<file path="src/rtl/keypad_scanner.sv">
// 4x4 active-low matrix keypad scanner with whole-matrix debounce.
// Emits one KEY_Value/Value_en event per accepted single-key press.
module keypad_scanner #(
  parameter int SCAN_DIV       = 27000,
  parameter int DEBOUNCE_SCANS = 5
) (
  input  logic       clk,
  input  logic       rst,
  input  logic [3:0] row_in,
  output logic [3:0] col_out,
  output logic [3:0] KEY_Value,
  output logic       Value_en,
  output logic       key_down
);

  localparam int             DIV_W    = $clog2(SCAN_DIV);
  localparam logic [DIV_W-1:0] DIV_LAST = DIV_W'(SCAN_DIV - 1);
  localparam logic [3:0]     DEB_MAX  = 4'(DEBOUNCE_SCANS);

  typedef enum logic {IDLE, HELD} state_t;

  state_t           state;
  logic [3:0]       row_meta, row_sync;
  logic [DIV_W-1:0] div;
  logic [1:0]       col_idx;
  logic [15:0]      snap, prev_snap, deb;
  logic [15:0]      cur_snap, deb_next;
  logic [3:0]       stable_cnt, cnt_next;
  logic             sample_now, scan_end, deb_load, one_hot;
  logic [3:0]       hit_idx;

  function automatic logic [3:0] key_code(input logic [3:0] idx);
    case (idx)
      4'd0:  key_code = 4'd1;
      4'd1:  key_code = 4'd2;
      4'd2:  key_code = 4'd3;
      4'd3:  key_code = 4'd10;
      4'd4:  key_code = 4'd4;
      4'd5:  key_code = 4'd5;
      4'd6:  key_code = 4'd6;
      4'd7:  key_code = 4'd11;
      4'd8:  key_code = 4'd7;
      4'd9:  key_code = 4'd8;
      4'd10: key_code = 4'd9;
      4'd11: key_code = 4'd12;
      4'd12: key_code = 4'd14;
      4'd13: key_code = 4'd0;
      4'd14: key_code = 4'd15;
      default: key_code = 4'd13;
    endcase
  endfunction

  // Rows idle high, so the synchronizer resets to the "no key" level.
  // NOTE: sequential state uses non-blocking assignments so every flop samples pre-edge values.
  always_ff @(posedge clk or posedge rst) begin
    if (rst) begin
      row_meta <= 4'hF;
      row_sync <= 4'hF;
    end else begin
      row_meta <= row_in;
      row_sync <= row_meta;
    end
  end

  always_ff @(posedge clk or posedge rst) begin
    if (rst) begin
      div     <= '0;
      col_idx <= 2'd0;
    end else if (div == DIV_LAST) begin
      div     <= '0;
      col_idx <= col_idx + 2'd1;
    end else begin
      div <= div + 1'b1;
    end
  end

  assign col_out    = ~(4'b0001 << col_idx);
  assign sample_now = (div == DIV_LAST);
  assign scan_end   = sample_now && (col_idx == 2'd3);

  // Snapshot as it will look after this cycle, so the scan end sees column 3 too.
  // NOTE: every always_comb output gets a default first so no latch is inferred.
  always_comb begin
    cur_snap = snap;
    if (sample_now)
      for (int r = 0; r < 4; r++)
        cur_snap[{2'(r), col_idx}] = ~row_sync[r];

    if (cur_snap != prev_snap) cnt_next = 4'd0;
    else if (stable_cnt == DEB_MAX) cnt_next = DEB_MAX;
    else cnt_next = stable_cnt + 4'd1;

    deb_load = scan_end && (cnt_next == DEB_MAX);
    deb_next = deb_load ? cur_snap : deb;
    one_hot  = (deb_next != 16'd0) && ((deb_next & (deb_next - 16'd1)) == 16'd0);

    hit_idx = 4'd0;
    for (int i = 0; i < 16; i++)
      if (deb_next[i]) hit_idx = 4'(i);
  end

  // NOTE: snapshot registers are cleared on reset so a partial scan can never debounce into an event.
  always_ff @(posedge clk or posedge rst) begin
    if (rst) begin
      snap       <= '0;
      prev_snap  <= '0;
      stable_cnt <= 4'd0;
      deb        <= '0;
    end else begin
      snap <= cur_snap;
      if (scan_end) begin
        prev_snap  <= cur_snap;
        stable_cnt <= cnt_next;
      end
      deb <= deb_next;
    end
  end

  // Events only on the IDLE->HELD transition; changes while held are ignored.
  always_ff @(posedge clk or posedge rst) begin
    if (rst) begin
      state     <= IDLE;
      KEY_Value <= 4'd0;
      Value_en  <= 1'b0;
    end else begin
      Value_en <= 1'b0;
      case (state)
        IDLE: if (deb_next != 16'd0) begin
          state <= HELD;
          if (one_hot) begin
            KEY_Value <= key_code(hit_idx);
            Value_en  <= 1'b1;
          end
        end
        HELD: if (deb_next == 16'd0) state <= IDLE;
        default: state <= IDLE;
      endcase
    end
  end

  assign key_down = (state == HELD);

endmodule

</file>
<file path="config.mk">
export PLATFORM = asap7
export DESIGN_NAME = keypad_scanner
export DESIGN_NICKNAME = d
export VERILOG_FILES = /design/src/rtl/keypad_scanner.sv
export SDC_FILE = /design/constraint.sdc
export NUM_CORES = 1
export LEC_CHECK = 0
export BUFFER_PORTS_ARGS = -buffer_cell BUFx2_ASAP7_75t_R
export CORE_MARGIN = 0.5
export CORE_UTILIZATION = 63
export CORNER = TC
export DETAILED_ROUTE_END_ITERATION = 10
export HOLD_SLACK_MARGIN = 3.0
export PLACE_DENSITY = 0.92
export REMOVE_ABC_BUFFERS = 1
export SLEW_MARGIN = 15
export SYNTH_ARGS = -nofsm -noshare
export SYNTH_HDL_FRONTEND = slang
export SYNTH_SLANG_ARGS = --single-unit
</file>
<file path="constraint.sdc">
# times in ps, capacitances in fF
create_clock -name clk -period 720 [get_ports clk]
set_clock_uncertainty 10 [all_clocks]
set_input_delay 72 -clock clk [delete_from_list [all_inputs] [get_ports clk]]
set_output_delay 72 -clock clk [all_outputs]
set_load 2 [all_outputs]
</file>
== After elaboration in Yosys (flattened, before gate mapping) ==
Memories as Yosys holds them, arrays and structs flattened. A register that Yosys moved wholly into a read port is not among the register bits.
Cells that the tools add are included.

* Add/sub/neg operators: 4
* $mul: 0
* Divide/modulo/power cells: 0
* Magnitude comparators: 8
* Equal/unequal tests: 5
* Shifts and indexed selects: 1
* Mux-type cells: 38
* Bitwise operators: 7
* Reductions and logical operators: 11

{| class="wikitable"
|+ Operator list
! cell !! number
|-
| 16-bit bitwise mux || 4
|-
| 4-bit two-way mux || 16
|-
| 16-bit logical NOT || 2
|-
| 16-bit two-way mux || 2
|-
| 16-bit bitwise AND || 1
|-
| 16-bit inequality test || 1
|-
| 16-bit nonzero test || 1
|-
| 16-bit by 1-bit subtractor with 16-bit output, second input constant || 1
|-
| 15-bit by 1-bit adder with 15-bit output, second input constant || 1
|-
| 15-bit equality test, second input constant || 1
|-
| 15-bit two-way mux || 1
|-
| 4-bit by 5-bit less-than comparator with 1-bit output, second input constant || 2
|-
| 1-bit two-way mux || 10
|-
| 1-bit demux with 2-bit select || 4
|-
| 4-bit by 3-bit equality test with 1-bit output, second input constant || 2
|-
| 4-bit by 1-bit greater-or-equal comparator with 1-bit output, second input constant || 2
|-
| 1-bit logical AND || 7
|-
| 2-bit by 5-bit less-than comparator with 1-bit output, second input constant || 1
|-
| 3-bit by 5-bit less-than comparator with 1-bit output, second input constant || 1
|-
| 1-bit NOT || 5
|-
| 4-bit by 1-bit adder with 4-bit output, second input constant || 1
|-
| 4-bit NOT || 1
|-
| 1-bit by 2-bit << shifter with 4-bit output, first input constant || 1
|-
| 3-bit by 1-bit greater-or-equal comparator with 1-bit output, second input constant || 1
|-
| other kinds (5) || 5
|}

* Bits in registers: 79
* Latch bits: 0
* RAM bits: 0
* Memory bits (read-only): 64
* Input bits: 6
* Memories: 1

{| class="wikitable"
|+ Memory list
! memory !! words !! bits a word !! read ports !! clocked after memory_dff !! wr ports !! RTL line !! RTL
|-
| (no name shown) || 16 || 4 || 1 || 1 || 0 || 33 || <nowiki>case (idx)</nowiki>
|}

== Logic depth before layout (Yosys ltp) ==
Gate-level depths: netlist of the first run.

* Depth after elaboration: 29
* Mapped depth: 18

== Worst setup path after synthesis of the first run ==
OpenSTA, ideal clock, no wires.

* Path kind: register to register
* Start: register div[0]
* End: register KEY_Value[1]
* Arrival time: 578.5 ps
* Setup slack: 112.8 ps
* Stages on the path, launching flop included: 16
* Period minus slack after synthesis: 607.2 ps
* Cells stage by stage: DFFASRHQNx1 OR3x2 OR2x6 OR3x2 OR4x1 AO221x1 OR5x1 BUFx6f OR3x2 NAND2x2 INVx4 OR5x1 AOI22x1 AND5x2 OA21x2 AO21x2

* Elaborated cells on any way between the ends: 29
* Those cells by class: 1 x add/sub; 3 x eq/ne; 18 x mux; 1 x bitwise; 6 x reduce/logical

{| class="wikitable"
|+ RTL lines
! element !! RTL line !! RTL
|-
| from (decl) || 24 || <nowiki>logic [DIV_W-1:0] div;</nowiki>
|-
| from (signal assigned) || 73 || <nowiki>div <= div + 1'b1;</nowiki>
|-
| 15-bit equality test (*) || 78 || <nowiki>assign sample_now = (div == DIV_LAST);</nowiki>
|-
| 16-bit two-way mux || 85 || <nowiki>if (sample_now)</nowiki>
|-
| 16-bit inequality test || 89 || <nowiki>if (cur_snap != prev_snap) cnt_next = 4'd0;</nowiki>
|-
| 4-bit two-way mux || 89 ||
|-
| 4-bit by 3-bit equality test with 1-bit output || 93 || <nowiki>deb_load = scan_end && (cnt_next == DEB_MAX);</nowiki>
|-
| 1-bit logical AND || 93 ||
|-
| 16-bit two-way mux (*) || 94 || <nowiki>deb_next = deb_load ? cur_snap : deb;</nowiki>
|-
| net deb_next[12] || 27 || <nowiki>logic [15:0] cur_snap, deb_next;</nowiki>
|-
| 16-bit by 1-bit subtractor with 16-bit output || 95 || <nowiki>one_hot = (deb_next != 16'd0) && ((deb_next & (deb_next - 16'd1)) == 16'd0);</nowiki>
|-
| 16-bit bitwise AND || 95 ||
|-
| 16-bit logical NOT || 95 ||
|-
| 1-bit logical AND || 95 ||
|-
| 3-bit AND reduction (no line) || -- ||
|-
| to (decl) || 11 || <nowiki>output logic [3:0] KEY_Value,</nowiki>
|}

The timed path passes the listed nets; every way through them passes the cells marked *.
A chain may end at the register's enable or synchronous reset.

== Final worst setup path of the first run ==
* Start: register div[0]
* End: register KEY_Value[1]

* Word-level cells in the longest chain between the ends: 22
* Elaborated cells on any way between the ends: 29
* Those cells by class: 1 x add/sub; 3 x eq/ne; 18 x mux; 1 x bitwise; 6 x reduce/logical

{| class="wikitable"
|+ Ends and longest elaborated chain
! element !! RTL line !! RTL
|-
| 15-bit equality test (*) || 78 ||
|-
| 16-bit two-way mux || 85 ||
|-
| 16-bit inequality test || 89 ||
|-
| 4-bit two-way mux || 89 ||
|-
| 4-bit by 3-bit equality test with 1-bit output || 93 ||
|-
| 1-bit logical AND || 93 ||
|-
| 16-bit two-way mux (*) || 94 ||
|-
| 1-bit two-way mux || 99 || <nowiki>if (deb_next[i]) hit_idx = 4'(i);</nowiki>
|-
| 4-bit two-way mux (14 in series) || 99 ||
|}

Every way passes the cells marked *; elsewhere a longest branch is shown, timed or not.

==> flow_metrics.tcl, run 1 <==
set metrics [dict create \
    path_common_cell "OR3x2" \
    ys_types 52 \
    synthArstFlopShare 1.00 \
    synth_top_cell_area_share 0.383 \
    diodes 0 \
    cp_num_buf_inv 1 \
    powerDensity_nw_per_um2 1880 \
    gr-total-overflow 0 \
    power_switching_mw 0.0622 \
    power_mw 0.171 \
    p_seq_frac 0.463 \
    io_buffers 15 \
    required_ps 761 \
    p_leak_nw 82.2 \
    area_growth_syn_to_layout_pct 10.5 \
    yosysTopAreaCell "DFFASRHQNx1" \
    dp_hpwl_um 1260 \
    synth_flop_cell "DFFASRHQNx1" \
    switching_share 0.365 \
    critPathSlowestCell "OR5x1" \
    drt_iter0_markers 153 \
    cts_tree "done" \
    path_depth 14 \
    internal-power_mw 0.108 \
    cts_hold_buffers 4 \
    rows 42 \
    synth-seq-cells 83 \
    post_drt_via_cell_ratio 7.82 \
    grt_usage 0.139 \
    fp.dieH_um 12.4 \
    status "complete, no violations" \
    reg2regPathDepth 14 \
    path_delay_family "simple AND/OR/NAND/NOR gates" \
    num_vias 6082 \
    startpoint_type "flop" \
    grt_pass1_wl_um 2680 \
    rsz0062_at_grt "no" \
    hold_depth 2 \
    drv_cap 0 \
    path_clk_slew_ps 29 \
    cts_buffers 9 \
    dieArea_um2 154 \
    dpl_cell_area_um2 88.3 \
    io_pins 16 \
    core-area_um2 129 \
    power_frac_comb 0.049 \
    yosys-top-cells-area "DFFASRHQNx1 38%, OA21x2 5.8%, NAND2x1 5.1%" \
    drc 0 \
    endpoint_kind "flop" \
    grt_max_degree 55 \
    synth_cells 589 \
    routed_wl_um 1670 \
    fin_cells 778 \
    final_antenna_net_count 0 \
    slew_violations 0 \
    drive_gt1_frac 0.274 \
    final_area_um2 90.8 \
    worstSetupPathType "reg -> reg" \
    placedCellCount 758 \
    postCtsSetupBuffers 0 \
    worst_pin_slew_ps 251 \
    root_buffer "BUFx4" \
    peakVddDrop_uv 1120 \
    fin_setup_tns_ps 0 \
    globalplace.congestion 0.646 \
    seq_area_frac_synth 0.383 \
    syn_area_per_cell_um2 0.140 \
    start_util 0.639 \
    arrival_ps 729 \
    cts.sinks 83 \
    synth_common_cells "83 x DFFASRHQNx1, 60 x INVx1, 48 x NAND2x1" \
    yosys_warnings 1 \
    wire_per_inst_um 2.15 \
    max_stage_delay_ps 87 \
    grt_pass1_vias 5541 \
    max_freq_mhz 1450 \
    nets 695 \
    path_cells "OR3x2 > OR2x6 > OR3x2 > OR4x1 > AO221x1 > OR5x1 > BUFx3 > OR3x1 > NAND2x1 > MAJx2 > AO32x1 > AND5x2 > OA21x2 > AO21x2" \
    firstDrtPassIters 4 \
    htreeDepth 3 \
    clk_latency_ps 67 \
    ctsResizeCount 0 \
    syn_area_um2 82.2 \
    period_minus_slack_ps 689 \
    finalSetupViolations 0 \
    path_max_fanout 15 \
    finalCritPeriodShare 0.956 \
    p_clk_frac 0.488 \
    finalHoldViolations 0 \
    worstHoldPathType "in -> reg" \
    synth.most_common_cell "DFFASRHQNx1" \
    die_w_um 12.4 \
    max_slew_margin 0.215 \
    cts_buffer_depth 2 \
]
power groups by stage:
stage | combinational (mW) | clock [mW] | sequential, mW
after global placement | 0.00764 | 0 | 0.0817
after global routing | 0.00902 | 0.0887 | 0.0789
after floorplan | 0.00646 | 0 | 0.0814
after CTS | 0.00810 | 0.0841 | 0.0790
final | 0.00833 | 0.0833 | 0.0790
after detailed placement | 0.00774 | 0 | 0.0817
cells in the final DEF, fill, tap and decap left out, types with 3 or more instances in the layout:
cell type and count:
DFFASRHQNx1 83, TIEHIx1 83, INVx1 59, NAND2x1 48, OA21x2 47, AO21x1 43, OAI21x1 31, AND3x1 26
OR3x1 26, AND2x2 20, BUFx2 19, AOI21x1 18, NOR2x1 17, OR2x2 15, BUFx3 15, AND4x1 13
OR4x1 11, XNOR2x2 11, BUFx4 9, NOR3x1 7, XOR2x2 7, OA31x2 7, OA211x2 6, AND5x1 6
OR5x1 5, INVx2 4, AOI22x1 4, AO22x1 4, AO221x1 4, AO32x1 4, OR3x2 3, AO31x2 3
AOI221x1 3, NAND3x1 3, INVx4 3
state kept, by name, indices dropped and copies added, names as in the netlist:
register / flops
deb: 16
prev_snap: 16
snap: 16
div: 15
KEY_Value: 4
row_meta: 4
row_sync: 4
stable_cnt: 4
col_idx: 2
Value_en: 1
key_down: 1
path summary, 6_finish.rpt:
kind | slack [ps] | startpoint | end
setup reg to reg | 31 | div[0] | KEY_Value[1]
min in group asynchronous | 46 | rst | deb[11]
max in group asynchronous | 510 | rst | stable_cnt[3]
setup / recovery | 31 | div[0] | KEY_Value[1]
hold / removal | 9 | row_in[3] | row_meta[3]
hold reg to reg | 36 | row_meta[1] | row_sync[1]
routing by layer:
| layer | track usage | wire length [um] | part of all wire |
|---|---|---|---|
| M2 | 0.315 | 517 | 0.31 |
| M3 | 0.291 | 876 | 0.52 |
| M4 | 0.0311 | 227 | 0.14 |
| M5 | 0.0442 | 47 | 0.028 |
| M6 | 0 | 0 | 0 |
| M7 | 0 | 0 | 0 |
through the flow:
stage | worst slack [ps] | utilization | hold WS (ps)
after floorplan | -51.4 | - | 36.6
after global placement | 55.4 | 0.686 | 36.8
after detailed placement | 43.7 | 0.686 | 37.2
after CTS | 40.7 | 0.706 | 6.41
after global routing | 18.6 | 0.706 | 4.15
final | 31.4 | 0.706 | 8.76
area by class of cell:
type                       count  area, um2
multi-input combinational    411       45.1
inverter                      65       2.97
tap                           84       2.45
clock inverter                 7       1.34
fill                         613       37.8
timing repair buffer          36       2.99
sequential                    83       31.5
tie                           83       3.63
clock buffer                   9      0.919
cells by family after synthesis:
kind of cell,Yosys count,share of synthesized area
AO/OA/AOI/OAI,181,0.256
XOR/XNOR,21,0.0415
other,1,0.000532
buffers and inverters,94,0.0686
adder cells (fa/ha/maj),2,0.00319
AND/OR/NAND/NOR,207,0.247
flip-flops,83,0.383
Power figures use the tool's default switching activity.
==> run 2, diff against run 1 <==
--- a/config.mk
+++ b/config.mk
@@ -6,8 +6,10 @@
 export NUM_CORES = 1
 export LEC_CHECK = 0
 export BUFFER_PORTS_ARGS = -buffer_cell BUFx2_ASAP7_75t_R
+export CELL_PAD_IN_SITES_DETAIL_PLACEMENT = 0
+export CELL_PAD_IN_SITES_GLOBAL_PLACEMENT = 2
 export CORE_MARGIN = 0.5
-export CORE_UTILIZATION = 63
+export CORE_UTILIZATION = 44
 export CORNER = TC
 export DETAILED_ROUTE_END_ITERATION = 10
 export HOLD_SLACK_MARGIN = 3.0
==> run 2 against run 1 <==
Compared with the run above: clock-buffer cell count stayed put; combinational power increased by 15%; clock power increased by 1%; total power up 1.4%; via count is 0.87% lower; largest power group unchanged.
==> flow_metrics.tcl, run 2 (synthesis gave the netlist of run 1 again) <==
set metrics [dict create \
    peakVddDrop_uv 826 \
    endpoint_kind "flop" \
    start_util 0.447 \
    worstSetupPathType "reg -> reg" \
    drv_cap 0 \
    seq_area_um2 31.5 \
    wire_per_inst_um 2.21 \
    wl_m3_um 874 \
    drt-m2-wl_um 709 \
    drive_gt1_frac 0.277 \
    num_vias 6029 \
    grt_pass1_vias 5371 \
    drc 0 \
    final_area_um2 91.8 \
    clk_latency_ps 68 \
    rows 50 \
    diodes 0 \
    finalHoldViolations 0 \
    io_pins 16 \
    io_buffers 15 \
    routed_wl_um 1760 \
    p_leak_nw 82.4 \
    status "complete, no violations" \
    max_slew_margin 0.691 \
    drt_iter0_markers 115 \
    dieArea_um2 215 \
    required_ps 760 \
    arrival_ps 729 \
    fill_cells 980 \
    core-area_um2 184 \
    startpoint_type "flop" \
    fin_cells 797 \
    cts_buffers 9 \
    max_stage_delay_ps 77 \
    worstHoldPathType "in -> reg" \
    rsz0062_at_grt "no" \
    top_layer "M5" \
    postCtsSetupBuffers 0 \
    finalCritPeriodShare 0.957 \
    grt_pass1_wl_um 2770 \
    powerDensity_nw_per_um2 1890 \
    worst_pin_slew_ps 98.9 \
    layout_common_cells "83 x DFFASRHQNx1, 83 x TIEHIx1, 59 x INVx1" \
    path_max_fanout 23 \
    nets 698 \
    setup_slack_ps 30.9 \
    path_delay_family "simple AND/OR/NAND/NOR gates" \
    globalplace.congestion 0.576 \
    final_antenna_net_count 0 \
    pre_cts_ws_ps 44.3 \
    area_growth_syn_to_layout_pct 11.6 \
    gr-total-overflow 0 \
    root_buffer "BUFx4" \
    cts.sinks 83 \
    finalSetupViolations 0 \
    path_clk_slew_ps 28 \
    firstDrtPassIters 2 \
    slew_violations 0 \
    dpl_cell_area_um2 88.4 \
    period_minus_slack_ps 689 \
    fp.dieH_um 14.7 \
    critPathSlowestCell "DFFASRHQNx1" \
    path_cells "OR3x2 > OR2x6 > OR3x2 > BUFx3 > OA31x2 > OR5x1 > BUFx3 > OR3x2 > NAND2x2 > INVx4 > OR5x1 > AOI22x1 > AND5x2 > OA21x2 > AO21x2" \
    die_w_um 14.7 \
    cts_buffer_depth 2 \
    cts_tree "done" \
    cp_num_buf_inv 3 \
    placedCellCount 771 \
    grt_max_degree 56 \
    reg_top3 "deb: 16 flops, prev_snap: 16 flops, snap: 16 flops" \
    grt_usage 0.104 \
    path_common_cell "OR3x2" \
    dp_hpwl_um 1330 \
    route.m4.wl_um 150 \
    multi_input_area_um2 45.1 \
    post_drt_via_cell_ratio 7.56 \
    max_freq_mhz 1450 \
    htreeDepth 3 \
]
==> run 2: layout make-up <==
| cell class | count | area share |
|---|---|---|
| Inverter | 65 | 0.0324 |
| Clock buffer | 9 | 0.0100 |
| Multi-Input combinational cell | 411 | 0.491 |
| Clock inverter | 7 | 0.0145 |
| Timing Repair Buffer | 39 | 0.0380 |
| Tie cell | 83 | 0.0396 |
| Tap cell | 100 | 0.0318 |
| Sequential cell | 83 | 0.343 |
==> run 2: repair_timing <==
action                    4_1_cts  5_1_grt
hold buffers                    4        4
hold endpoints to repair        4        8
gates resized for setup         0        0
==> run 2: routing by layer <==
metal / vias to the layer above / track usage
M1: 2183 / -
M2: 3434 / 0.255
M3: 391 / 0.209
M4: 21 / 0.0186
M5: 0 / 0.0252
M6: 0 / 0
M7: - / 0
==> run 2: final timing paths <==
| check | startpoint | to | slack [ps] | cells after the start |
|---|---|---|---|---|
| worst max-delay path | div[0] | KEY_Value[1] | 31 | 15 |
| worst min-delay path | row_in[1] | row_meta[1] | 9 | 2 |
| worst max register to register | div[0] | KEY_Value[1] | 31 | 15 |
| worst min register to register | row_meta[0] | row_sync[0] | 36 | 1 |
| max in group asynchronous | rst | row_meta[1] | 573 | 4 |
| min in group asynchronous | rst | prev_snap[12] | 17 | 3 |
==> run 2: through the flow <==
stage                     hold slack [ps]  setup TNS (ps)   util  power (mW)
after floorplan                      36.6            -159      -      0.0879
after global placement               36.7               0  0.481      0.0894
after detailed placement             37.5               0  0.481      0.0895
after CTS                            4.51               0  0.495       0.174
after global routing                 3.62               0  0.500       0.181
final                                9.43               0  0.500       0.173
==> run 2: power by group <==
group | internal, mW | total (mW) | switching (mW) | leakage (nW)
clock | 0.0288 | 0.0845 | 0.0558 | 1.94
sequential | 0.0781 | 0.0790 | 0.000874 | 12.2
combinational | 0.00258 | 0.00958 | 0.00693 | 68.3
total | 0.109 | 0.173 | 0.0636 | 82.4
==> run 3, diff against run 2 <==
--- a/config.mk
+++ b/config.mk
@@ -15,6 +15,7 @@
 export HOLD_SLACK_MARGIN = 3.0
 export PLACE_DENSITY = 0.92
 export REMOVE_ABC_BUFFERS = 1
+export SETUP_SLACK_MARGIN = 40.0
 export SLEW_MARGIN = 15
 export SYNTH_ARGS = -nofsm -noshare
 export SYNTH_HDL_FRONTEND = slang
==> run 3 against run 2 <==
Compared with the run above: final cell count rose by 0.63%; highest routed layer unchanged; clock power barely moved; via count fell by 0.18%; critical path depth rose by 1; total power barely moved; global-route usage barely moved; non-clock buffer count rose by 5.
==> flow_metrics.tcl, run 3 (synthesis gave the netlist of run 1 again) <==
set metrics [dict create \
    grt_usage 0.104 \
    drv_cap 0 \
    layout_common_cells "83 x DFFASRHQNx1, 83 x TIEHIx1, 59 x INVx1" \
    required_ps 761 \
    cts.sinks 83 \
    cts_buffer_depth 2 \
    arrival_ps 711 \
    grt_max_degree 56 \
    worstSetupPathType "reg -> reg" \
    area_growth_syn_to_layout_pct 12.3 \
    path_clk_slew_ps 28 \
    p_leak_nw 83.6 \
    status "complete, no violations" \
    globalplace.congestion 0.576 \
    rsz0062_at_grt "yes" \
    drc 0 \
    root_buffer "BUFx4" \
    critPathSlowestCell "DFFASRHQNx1" \
    dp_hpwl_um 1330 \
    slew_violations 0 \
    io_buffers 15 \
    rows 50 \
    cts_tree "done" \
    nets 703 \
    htreeDepth 3 \
    path_cells "OR3x2 > NOR2x1 > AND3x4 > BUFx3 > OR3x1 > OA31x2 > OR5x1 > BUFx3 > OR3x2 > NAND2x2 > INVx4 > OR5x1 > AOI22x1 > AND5x2 > OA21x2 > AO21x2" \
    wire_per_inst_um 2.20 \
    io_pins 16 \
    period_minus_slack_ps 670 \
    drive_gt1_frac 0.282 \
    grt_pass1_vias 5386 \
    final_core_util 0.502 \
    gr-total-overflow 0 \
    endpoint_kind "flop" \
    num_vias 6018 \
    max_stage_delay_ps 75 \
    finalCritPeriodShare 0.931 \
    core-area_um2 184 \
    placedCellCount 771 \
    clk_latency_ps 67 \
    max_freq_mhz 1490 \
    path_max_fanout 23 \
    worst_pin_slew_ps 101 \
    finalSetupViolations 0 \
    routed_wl_um 1770 \
    fp.dieH_um 14.7 \
    max_slew_margin 0.684 \
    reg_top3 "deb: 16 flops, prev_snap: 16 flops, snap: 16 flops" \
    fin_cells 802 \
    worstHoldPathType "in -> reg" \
    dieArea_um2 215 \
    firstDrtPassIters 3 \
    drt_iter0_markers 140 \
    start_util 0.447 \
    diodes 0 \
    grt_pass1_wl_um 2780 \
    post_drt_via_cell_ratio 7.50 \
    cts_buffers 9 \
    peakVddDrop_uv 823 \
    die_w_um 14.7 \
    finalHoldViolations 0 \
    final_antenna_net_count 0 \
    startpoint_type "flop" \
    powerDensity_nw_per_um2 1870 \
]
-- run 3: changes by cell type in the layout (fill, tap and decap cells not counted), sizes merged --
cell / before / now
BUF: 48 / 53
-- run 3: path summary, 6_finish.rpt --
kind | startpoint | endpoint | slack, ps | cells past startpoint
worst min-delay path | row_in[1] | row_meta[1] | 9 | 2
worst max register to register | div[0] | KEY_Value[1] | 50 | 16
min in group asynchronous | rst | prev_snap[12] | 17 | 3
worst min register to register | row_meta[0] | row_sync[0] | 36 | 1
max in group asynchronous | rst | row_meta[1] | 574 | 4
worst max-delay path | div[0] | KEY_Value[1] | 50 | 16
-- run 3: cell type report --
type                            instances  area, um2
Fill cell                             983       91.4
Timing Repair Buffer                   44       3.92
Multi-Input combinational cell        411       45.2
Tie cell                               83       3.63
Inverter                               65       2.97
Tap cell                              100       2.92
Clock inverter                          7       1.33
Sequential cell                        83       31.5
Clock buffer                            9      0.919
-- run 3: worst max-delay path: cells and delay by family (launching register included) --
kind,cells,cell delay [ps]
compound gates,4,94
simple gates,9,371
flops,1,75
buf+inv,3,90
-- run 3: where the power goes --
part / internal, mW / switching [mW] / total (mW)
clock network: 0.0288 / 0.0557 / 0.0845
logic: 0.00258 / 0.00692 / 0.00958
registers: 0.0781 / 0.000885 / 0.0790
-- run 3: per-stage QoR --
step | hold slack (ps) | total power [mW] | setup slack [ps] | area, um2 | setup TNS, ps
floorplan | 36.6 | 0.0879 | -51.4 | 83.1 | -159
global placement | 36.7 | 0.0894 | 47.7 | 88.4 | 0
detailed placement | 37.5 | 0.0895 | 44.3 | 88.4 | 0
CTS | 4.51 | 0.174 | 47.1 | 91.1 | 0
global route | 3.62 | 0.181 | 35.3 | 92.3 | 0
finish | 9.41 | 0.173 | 49.7 | 92.3 | 0
-- run 3: metal layers --
layer / track usage / routed length, um / part of all wire / up-vias
M7: 0 / 0 / 0 / -
M6: 0 / 0 / 0 / 0
M5: 0.0252 / 27 / 0.015 / 0
M4: 0.0188 / 160 / 0.091 / 27
M3: 0.210 / 878 / 0.50 / 386
M2: 0.256 / 700 / 0.40 / 3412
M1: - / - / - / 2193
-- run 3: what timing repair did --
item | in CTS | in global routing
setup buffers | 2 | 3
hold buffers | 4 | 4
gates resized for setup | 0 | 1
endpoints found under the setup margin | 1 | 4
endpoints found under the hold margin | 4 | 8
pin swaps | 1 | 0
gates cloned | 0 | 0
